`config.mk`:
```
export PLATFORM = ihp-sg13g2
export DESIGN_NAME = multiplexor_n_a_1
export DESIGN_NICKNAME = d
export VERILOG_FILES = /design/src/rtl/multiplexor_n_a_1.sv
export SDC_FILE = /design/constraint.sdc
export NUM_CORES = 1
export LEC_CHECK = 0
export ABC_AREA = 1
export BUFFER_PORTS_ARGS = -buffer_cell sg13g2_buf_4
export CAP_MARGIN = 0
export CORE_MARGIN = 20
export CORE_UTILIZATION = 30
export CTS_BUF_LIST = sg13g2_buf_16
export DETAILED_ROUTE_END_ITERATION = 12
export GPL_ROUTABILITY_DRIVEN = 0
export PLACE_DENSITY = 0.53
export SYNTH_ARGS = -nofsm -noshare
export SYNTH_HDL_FRONTEND = slang
export SYNTH_SLANG_ARGS = --single-unit
```
`constraint.sdc`:
```
create_clock -name Reloj -period 1.85 [get_ports Reloj]
set_input_delay 0.37 -clock Reloj [delete_from_list [all_inputs] [get_ports Reloj]]
set_output_delay 0.37 -clock Reloj [all_outputs]
set_load 0.05 [all_outputs]
```
`src/rtl/multiplexor_n_a_1.sv`:
```
// Registered N-to-1 multiplexer. It has a manual channel select and an automatic
// scan mode that dwells PERIODO enabled cycles on each channel.
module multiplexor_n_a_1 #(
    parameter int ANCHO   = 8,
    parameter int CANALES = 4,
    parameter int PERIODO = 4,
    parameter int SEL_W   = $clog2(CANALES)
) (
    input  logic                       Reloj,
    input  logic                       Reset,
    input  logic [CANALES*ANCHO-1:0]   Entradas,
    input  logic [SEL_W-1:0]           Selector,
    input  logic                       Modo,
    input  logic                       Habilitar,
    output logic [ANCHO-1:0]           Salida,
    output logic [SEL_W-1:0]           Canal,
    output logic                       Valida,
    output logic                       Error
);

    localparam int PER_W = $clog2(PERIODO + 1);

    typedef enum logic {
        MANUAL  = 1'b0,
        BARRIDO = 1'b1
    } modo_e;

    modo_e              modo;
    logic [ANCHO-1:0]   salida_d, salida_q;
    logic [SEL_W-1:0]   canal_d, canal_q;
    logic               valida_d, valida_q;
    logic               error_d, error_q;
    logic [SEL_W-1:0]   idx_d, idx_q;
    logic [PER_W-1:0]   per_d, per_q;

    // Linear decode so a non-power-of-two CANALES never indexes past the bus.
    function automatic logic [ANCHO-1:0] canal_dato(
        input logic [CANALES*ANCHO-1:0] ent,
        input logic [SEL_W-1:0]         idx
    );
        logic [ANCHO-1:0] r;
        r = '0;
        for (int i = 0; i < CANALES; i++) begin
            if (int'(idx) == i) r = ent[i*ANCHO +: ANCHO];
        end
        return r;
    endfunction

    assign modo = modo_e'(Modo);

    always_comb begin
        salida_d = salida_q;
        canal_d  = canal_q;
        error_d  = error_q;
        valida_d = 1'b0;
        idx_d    = idx_q;
        per_d    = per_q;
        case (modo)
            MANUAL: begin
                // Counters are cleared while manual, enabled or not, so a scan always starts fresh.
                idx_d = '0;
                per_d = '0;
                if (Habilitar) begin
                    valida_d = 1'b1;
                    canal_d  = Selector;
                    if (int'(Selector) < CANALES) begin
                        salida_d = canal_dato(Entradas, Selector);
                        error_d  = 1'b0;
                    end else begin
                        salida_d = '0;
                        error_d  = 1'b1;
                    end
                end
            end
            BARRIDO: begin
                if (Habilitar) begin
                    valida_d = 1'b1;
                    salida_d = canal_dato(Entradas, idx_q);
                    canal_d  = idx_q;
                    error_d  = 1'b0;
                    if (int'(per_q) == PERIODO - 1) begin
                        per_d = '0;
                        idx_d = (int'(idx_q) == CANALES - 1) ? '0 : idx_q + 1'b1;
                    end else begin
                        per_d = per_q + 1'b1;
                    end
                end
            end
            default: ;
        endcase
    end

    always_ff @(posedge Reloj) begin
        if (Reset) begin
            salida_q <= '0;
            canal_q  <= '0;
            valida_q <= 1'b0;
            error_q  <= 1'b0;
            idx_q    <= '0;
            per_q    <= '0;
        end else begin
            salida_q <= salida_d;
            canal_q  <= canal_d;
            valida_q <= valida_d;
            error_q  <= error_d;
            idx_q    <= idx_d;
            per_q    <= per_d;
        end
    end

    assign Salida = salida_q;
    assign Canal  = canal_q;
    assign Valida = valida_q;
    assign Error  = error_q;

endmodule

```
==> qor.csv, run 1 <==
stage;metric;value;unit
power_and_ir_drop;switching_power;0.0002497;W
sta;worstMarginPinSlew;0.2088;ns
sta;period_minus_slack;1.152;ns
clock_network;cts_hold_buf;0;
routing;drc;0;
finish;layoutNonFillerInstCount;288;
power_and_ir_drop;intPower;0.0009787;W
sta;hold_viol_final;0;
routing;drt_iter0_drc;58;
hold_path;worstHoldPathType;flop to flop;
sta;worst_clock_skew;0.001580;ns
clock_network;cts_tree;built;
finish;layout_commonest_cell;nand2_1;
status;outcome;finished clean;
sta;max_freq;867.8;MHz
die;start_util;31.76;%
power_and_ir_drop;p_leak;295.2;nW
global_route;overflow;0;
clock_network;cts_resized;0;
global_route;track_usage;5.301;%
routing;ant_nets;0;
finish;final_cell_mix;49 x nand2_1, 48 x buf_4, 33 x nor2_1, 21 x nor2b_1, 17 x nand3_1;
die;boundaryPins;50;
finish;syn_to_final_growth;38.71;%
synthesis;synthCells;218;
sta;fin_setup_tns;0;ns
routing;firstDrtPassIters;4;
sta;drv_fanout;0;
worst_setup_path;critPathMaxFanout;8;
global_route;antenna_found_initial;0;
die;taps;0;
power_and_ir_drop;pwr-share-comb;17.1;%
worst_setup_path;critPathKind;primary input to flop;
sta;min_period_over_period;62.29;%
sta;setup_viol;0;
clock_network;cts_buffers;5;
synthesis;ys_seq_area_share;30.97;%
synthesis;ys_seq_elements;16;
routing;num_vias;1477;
clock_network;clkTransAtPathRegs;0.02;ns
clock_network;cts_buffer_depth;2;
sta;max_slew_margin;91.67;%
worst_setup_path;cp-end-kind;flop;
finish;antenna_cells;0;
die;core;7971;um2
placed_design;place_area;3284;um2
run;maxCapViolCount;0;
synthesis;yosys.area.top_type;dfrbpq_1;
power_and_ir_drop;seq_power_share;40.7;%
clock_network;post_cts.repair.setup_buffers;0;
worst_setup_path;cp.required;1.85;ns
routing;avgRoutedWirePerCell;22.62;um
clock_network;clock_latency;0.13;ns
finish;nets;328;
clock_network;htree_levels;2;
worst_setup_path;start_kind;primary input;
placed_design;port_buffers;48;
power_and_ir_drop;vdd_drop_max;0.001877;V
power_and_ir_drop;swShare;20.32;%
global_route;grt_pass1_wl;10.21;mm
finish;final_core_util;44.05;%
clock_network;cts.sinks;16;
global_route;grt_max_degree;9;
synthesis;yosysWarnings;1;
die;dieArea;17380;um2
synthesis;synthTopCellsByArea;dfrbpq_1 31%, nand2_1 14%, nor2_1 9.5%;
placed_design;place.detailed.hpwl;5.577;mm
clock_network;cts_root_buffer;buf_16;
die;die_h;131.9;um
synthesis;synth_cell_types;22;
worst_setup_path;worstPathArrival;1.16;ns
finish;stdcell_area;3511;um2
die;fp.dieW;131.9;um
sta;whs;0.2754;ns
sta;rsz0062_at_grt;no;
synthesis;synth.cell_area;2531;um2
finish;layout-drive-gt1-share;27.08;%
routing;drt-vias-per-instance;5.128;
global_route;grt_pass1_vias;1641;
die;rows;23;
power_and_ir_drop;powerDensity;349.9;nW/um2
synthesis;synth_top_area_share;30.97;%
power_and_ir_drop;clkPwrFrac;42.2;%
synthesis;syn_avg_cell_area;11.61;um2
sta;final_max_slew_viol_count;0;
placed_design;place_inst;283;
routing;wirelength;6.514;mm
## critical path, cell delays in order
cell and delay [ns]:
buf_4 0.08, buf_1 0.18, nand2_1 0.14, inv_1 0.11, a22oi_1 0.07, nand2_1 0.05
nand2_1 0.07, a21oi_1 0.08
## per-stage QoR
step                setup slack (ns)  power [W]
floorplan                     0.9239  0.0006253
global placement              0.5704  0.0007151
detailed placement            0.5886  0.0007140
CTS                           0.7158   0.001240
global route                  0.6237   0.001273
finish                        0.6977   0.001229
## state kept, by name (all words and copies together) (netlist names)
signal and count:
per_q 3, Valida 1, Canal 2, Salida 8
idx_q 2
## cells in the mapped netlist
library cell,number
tiehi,1
nor2b_2,2
nand2_1,49
inv_4,3
a21oi_1,15
buf_8,1
nor2_2,6
inv_1,16
a22oi_1,3
tielo,1
o21ai_1,14
buf_16,1
buf_2,1
nand3_1,17
nor2b_1,21
dfrbpq_1,16
buf_1,3
nor3_1,1
nand2_2,7
a21oi_2,5
nor2_1,33
buf_4,2
## layout make-up
type	count	area [um2]
Inverter	19	119.8
Clock buffer	5	226.8
Multi-Input combinational cell	173	1484
Tie cell	17	123.4
Fill cell	537	4460
Sequential cell	16	783.8
Timing Repair Buffer	58	772.9
## power groups by stage
stage               Sequential [W]  Combinational (W)  Clock, W
floorplan                 0.000529          0.0000965         0
global placement          0.000504           0.000211         0
detailed placement        0.000504           0.000210         0
CTS                       0.000501           0.000211  0.000528
global route              0.000502           0.000229  0.000541
finish                    0.000501           0.000210  0.000518
## worst paths after layout
kind | startpoint | to | slack, ns | depth (start not counted)
setup / recovery | Selector[0] | Salida[4] | 0.70 | 8
hold / removal | per_q[2] | per_q[2] | 0.28 | 1
setup reg to reg | idx_q[0] | Salida[4] | 0.74 | 8
hold reg to reg | per_q[2] | per_q[2] | 0.28 | 1
## cell families after synthesis
kind of cell,share of synthesized area [%]
flip-flops,30.97
other,0.5735
AO/OA/AOI/OAI,14.55
AND/OR/NAND/NOR,44.09
buffers and inverters,9.821
## routing by layer
layer | track usage [%] | wire length (um)
Metal2 | 12.88 | 3494
Metal3 | 8.689 | 2970
Metal4 | 0.1620 | 49
Metal5 | 0 | 0
Power figures use the tool's default switching activity.
==> inputs of run 2 (changes only) <==
- clock period: 1.85 -> 1.1 ns (I/O delays scaled with it)
==> qor.csv, run 2 (synthesis results as in run 1) <==
stage;metric;value;unit;change
status;outcome;finished clean;;
die;rows;23;;unchanged
finish;largest_reg_flops;8;;unchanged
die;dieArea;17380;um2;unchanged
routing;wirelength;6.640;mm;+1.9%
routing;drc;0;;unchanged
die;fp.dieW;131.9;um;unchanged
hold_path;worstHoldStart;Reset;;
worst_setup_path;crit_path_top_delay_cell;dfrbpq_1;;
routing;avgRoutedWirePerCell;22.66;um;+0.19%
die;start_util;31.76;%;unchanged
clock_network;htree_levels;2;;unchanged
power_and_ir_drop;vdd_drop_max;0.003843;V;+100%
power_and_ir_drop;p_leak;294.1;nW;-0.37%
placed_design;place_area;3319;um2;+1.0%
sta;min_period_over_period;88.40;%;
finish;layoutNonFillerInstCount;293;;+1.7%
finish;final_cell_mix;49 x nand2_1, 48 x buf_4, 33 x nor2_1, 21 x nor2b_1, 17 x nand3_1;;
sta;max_slew_margin;92.42;%;+0.75 points
finish;antenna_cells;0;;unchanged
global_route;track_usage;5.528;%;+0.23 points
die;core;7971;um2;unchanged
clock_network;cts_tree;built;;
worst_setup_path;crit_chain;buf_2 -> nand2_1 -> nor2_1 -> nor2_1 -> nand2_1 -> nand2_1 -> a21oi_1;;
clock_network;cts.sinks;16;;unchanged
sta;fin_setup_tns;0;ns;unchanged
clock_network;cts_resized;0;;unchanged
clock_network;clock_latency;0.13;ns;about the same
finish;layout-drive-gt1-share;27.65;%;+0.56 points
worst_setup_path;crit_path_max_incr_delay;0.28;ns;+0.10 ns
worst_setup_path;worstPathArrival;0.97;ns;-0.19 ns
finish;final_core_util;44.75;%;+0.71 points
placed_design;port_buffers;48;;unchanged
power_and_ir_drop;powerDensity;579.3;nW/um2;+66%
routing;wl_metal3;2.955;mm;-0.51%
global_route;overflow;0;;unchanged
die;boundaryPins;50;;unchanged
global_route;grt_pass1_vias;1582;;-3.6%
routing;drt_iter0_drc;63;;+8.6%
placed_design;place.detailed.hpwl;5.657;mm;+1.4%
routing;wl_metal4;58;um;+18%
routing;ant_nets;0;;unchanged
sta;rsz0062_at_grt;no;;
worst_setup_path;start_kind;flop;;
worst_setup_path;startpoint;idx_q[0];;
power_and_ir_drop;p_total;0.002066;W;+68%
sta;drv_fanout;0;;unchanged
routing;drt-vias-per-instance;5.061;;-1.3%
finish;layout_commonest_cell;nand2_1;;
worst_setup_path;reg2reg_from;idx_q[0];;
sta;period_minus_slack;0.9724;ns;
finish;stdcell_area;3567;um2;+1.6%
routing;wl_metal2;3.626;mm;+3.8%
sta;max_freq;1028;MHz;
clock_network;cts_root_buffer;buf_16;;
sta;setup_viol;0;;unchanged
worst_setup_path;critPathKind;flop to flop;;
worst_setup_path;cp_common_cell;nand2_1;;
hold_path;worstHoldPathType;primary input to flop;;
finish;syn_to_final_growth;40.93;%;
sta;worstMarginPinSlew;0.1900;ns;-0.01873 ns
clock_network;cts_buffer_depth;2;;unchanged
placed_design;place_inst;285;;+0.71%
die;die_h;131.9;um;unchanged
routing;firstDrtPassIters;4;;unchanged
sta;worst_clock_skew;0.0007430;ns;-0.0008370 ns
global_route;grt_max_degree;9;;unchanged
clock_network;clkTransAtPathRegs;0.02;ns;about the same
sta;final_max_slew_viol_count;0;;unchanged
worst_setup_path;cp-end-kind;flop;;
global_route;antenna_found_initial;0;;unchanged
run;maxCapViolCount;0;;unchanged
clock_network;cts_buffers;5;;unchanged
sta;hold_viol_final;0;;unchanged
worst_setup_path;critPathMaxFanout;8;;unchanged
routing;num_vias;1483;;+0.41%
finish;nets;333;;+1.5%
die;taps;0;;unchanged
clock_network;cts_hold_buf;0;;unchanged
worst_setup_path;cp.required;1.10;ns;-0.75 ns
routing;highest_layer;Metal4;;
global_route;grt_pass1_wl;10.50;mm;+2.9%
run 2: cell count changes in the layout (fill, tap and decap cells not counted):
cell	before	now
buf_1	8	10
buf_8	0	1
buf_2	2	4
run 2: cell type report:
| class | count | area (um2) |
|---|---|---|
| clock buffer | 5 | 226.8 |
| fill | 530 | 4404 |
| timing repair buffer | 63 | 829.2 |
| inverter | 19 | 119.8 |
| tie | 17 | 123.4 |
| multi-input combinational | 173 | 1484 |
| sequential | 16 | 783.8 |
run 2: timing repair:
item / CTS / global route
setup buffers: 0 / 3
hold endpoints to repair: 0 / 0
endpoints found under the setup margin: 0 / 1
run 2: final timing paths:
kind | end | slack [ns] | depth (start not counted)
worst min register to register | per_q[2] | 0.27 | 1
worst max-delay path | Salida[4] | 0.13 | 7
worst max register to register | Salida[4] | 0.13 | 7
worst min-delay path | Valida | 0.23 | 2
run 2: critical path: cells and delay by family (launching register included):
| family | cells | cell delay (ns) |
|---|---|---|
| AND/OR/NAND/NOR | 5 | 0.31 |
| AO/OA/AOI/OAI | 1 | 0.08 |
| flip-flops | 1 | 0.28 |
| buffers and inverters | 1 | 0.16 |
run 2: per-layer routing:
metal / track usage (%) / vias to the layer above
Metal5: 0 / -
Metal4: 0 / 0
Metal3: 8.851 / 14
Metal2: 13.88 / 628
Metal1: - / 841
run 2: report_power, final:
part / internal, W / switching (W)
Clock: 0.000660 / 0.000204
Combinational: 0.000165 / 0.000197
Sequential: 0.000827 / 0.0000139
run 2: per-stage QoR:
step           hold WS, ns  setup WS [ns]
2_1_floorplan       0.2570         0.3234
3_3_place_gp        0.2658        0.07326
3_5_place_dp        0.2687        0.06374
4_1_cts             0.2271        0.05769
5_1_grt             0.2292        0.01017
6_report            0.2311         0.1276
==> inputs of run 3 (changes only) <==
- CORE_ASPECT_RATIO: not set -> 1.5
==> qor.csv, run 3 (synthesis results as in run 1) <==
stage;metric;value;unit;change
status;outcome;finished clean;;
global_route;metal3_usage;8.385;%;-0.47 points
finish;layout_commonest_cell;nand2_1;;
sta;rsz0062_at_grt;no;;
die;dieArea;17540;um2;+0.87%
routing;avgRoutedWirePerCell;22.13;um;-2.3%
sta;hold_viol_final;0;;unchanged
finish;nets;333;;unchanged
worst_setup_path;path_buf_inv;1;;unchanged
clock_network;htree_levels;2;;unchanged
hold_path;min_delay_path_depth;2;;unchanged
sta;final_max_slew_viol_count;0;;unchanged
die;taps;0;;unchanged
die;core;8156;um2;+2.3%
power_and_ir_drop;powerDensity;581.6;nW/um2;+0.39%
sta;period_minus_slack;0.9659;ns;-0.006459 ns
placed_design;port_buffers;48;;unchanged
clock_network;clock_latency;0.13;ns;about the same
finish;layout-drive-gt1-share;26.28;%;-1.4 points
clock_network;post_cts.repair.setup_buffers;0;;unchanged
routing;drt_iter0_drc;63;;unchanged
routing;num_vias;1494;;+0.74%
worst_setup_path;crit_family;simple AND/OR/NAND/NOR gates;;
routing;ant_nets;0;;unchanged
finish;syn_to_final_growth;40.07;%;
finish;final_core_util;43.47;%;-1.3 points
clock_network;cts_tree;built;;
global_route;grt_max_degree;9;;unchanged
routing;wirelength;6.484;mm;-2.3%
die;die_h;152.5;um;+16%
global_route;track_usage;5.343;%;-0.18 points
sta;max_slew_margin;91.85;%;-0.57 points
global_route;grt_pass1_wl;10.06;mm;-4.2%
worst_setup_path;critPathMaxFanout;7;;-1
global_route;antenna_found_initial;0;;unchanged
worst_setup_path;cp_common_cell;nand2_1;;
clock_network;cts_buffer_depth;2;;unchanged
finish;largest_reg_flops;8;;unchanged
placed_design;pre_cts_ws;0.07091;ns;+0.007164 ns
sta;worst_clock_skew;0.0009517;ns;+0.0002087 ns
clock_network;cts.sinks;16;;unchanged
worst_setup_path;cp.depth;7;;unchanged
worst_setup_path;critPathKind;flop to flop;;
die;boundaryPins;50;;unchanged
die;start_util;31.03;%;-0.72 points
routing;drt-vias-per-instance;5.099;;+0.74%
sta;fin_setup_tns;0;ns;unchanged
clock_network;cts_root_buffer;buf_16;;
worst_setup_path;worstRegToRegCells;7;;unchanged
worst_setup_path;crit_path_max_incr_delay;0.27;ns;about the same
power_and_ir_drop;p_leak;302.8;nW;+3.0%
global_route;use_metal4;0;%;unchanged
clock_network;cts_buffers;5;;unchanged
worst_setup_path;crit_path_top_delay_cell;dfrbpq_1;;
sta;whs;0.2331;ns;+0.001996 ns
sta;min_period_over_period;87.81;%;-0.59 points
sta;setup_ws;0.1341;ns;+0.006459 ns
worst_setup_path;cp.required;1.11;ns;about the same
global_route;top_usage_layer;Metal2;;
finish;n_fill_cell;562;;+6.0%
die;fp.dieW;115.0;um;-13%
sta;drv_fanout;0;;unchanged
power_and_ir_drop;vdd_drop_max;0.004593;V;+20%
global_route;gr-usage-metal2;13.42;%;-0.45 points
worst_setup_path;cp-end-kind;flop;;
clock_network;clkTransAtPathRegs;0.02;ns;about the same
power_and_ir_drop;p_total;0.002062;W;-0.22%
placed_design;place.detailed.hpwl;5.551;mm;-1.9%
worst_setup_path;start_kind;flop;;
global_route;grt_pass1_vias;1621;;+2.5%
finish;antenna_cells;0;;unchanged
finish;final_cell_mix;49 x nand2_1, 48 x buf_4, 33 x nor2_1, 21 x nor2b_1, 17 x nand3_1;;
routing;drc;0;;unchanged
run;maxCapViolCount;0;;unchanged
sta;setup_viol;0;;unchanged
die;rows;29;;+26%
worst_setup_path;crit_chain;buf_2 -> nand2_1 -> nor2_1 -> nor2_1 -> nand2_1 -> nand2_1 -> a21oi_1;;
sta;worstMarginPinSlew;0.2044;ns;+0.01440 ns
worst_setup_path;worstPathArrival;0.97;ns;about the same
hold_path;worstHoldPathType;primary input to flop;;
global_route;overflow;0;;unchanged
sta;max_freq;1035;MHz;+0.67%
routing;firstDrtPassIters;4;;unchanged
==> run 3: what timing repair did <==
action                                  in CTS  in global routing
hold buffers                                 0                  0
endpoints found under the setup margin       0                  3
resized for setup                            0                  1
==> run 3: path summary, 6_finish.rpt <==
| check | startpoint | to | slack [ns] |
|---|---|---|---|
| setup / recovery | idx_q[0] | Salida[4] | 0.13 |
| hold / removal | Reset | Valida | 0.23 |
| setup reg to reg | idx_q[0] | Salida[4] | 0.13 |
| hold reg to reg | per_q[2] | per_q[2] | 0.27 |
==> run 3: cell type report <==
| cell class | instances | area, um2 | area share (%) |
|---|---|---|---|
| repair buffers | 63 | 807.4 | 22.77 |
| tie cells | 17 | 123.4 | 3.480 |
| flip-flops and latches | 16 | 783.8 | 22.11 |
| multi-input cells | 173 | 1484 | 41.86 |
| clock buffers | 5 | 226.8 | 6.397 |
| inverters | 19 | 119.8 | 3.378 |
==> run 3: routing by layer <==
metal	wire length, um	share of wire [%]
Metal2	3408	53
Metal3	2894	45
Metal4	181	2.8
Metal5	0	0
==> run 3: power breakdown <==
part	internal, W	switching [W]
clock	0.000660	0.000206
sequential	0.000827	0.0000137
combinational	0.000161	0.000194
total	0.00165	0.000414
==> run 3: metrics by stage <==
stage	instance area, um2	instances
global placement	3317	288
detailed placement	3317	288
CTS	3544	293
global route	3545	293
floorplan	2640	233
finish	3545	293
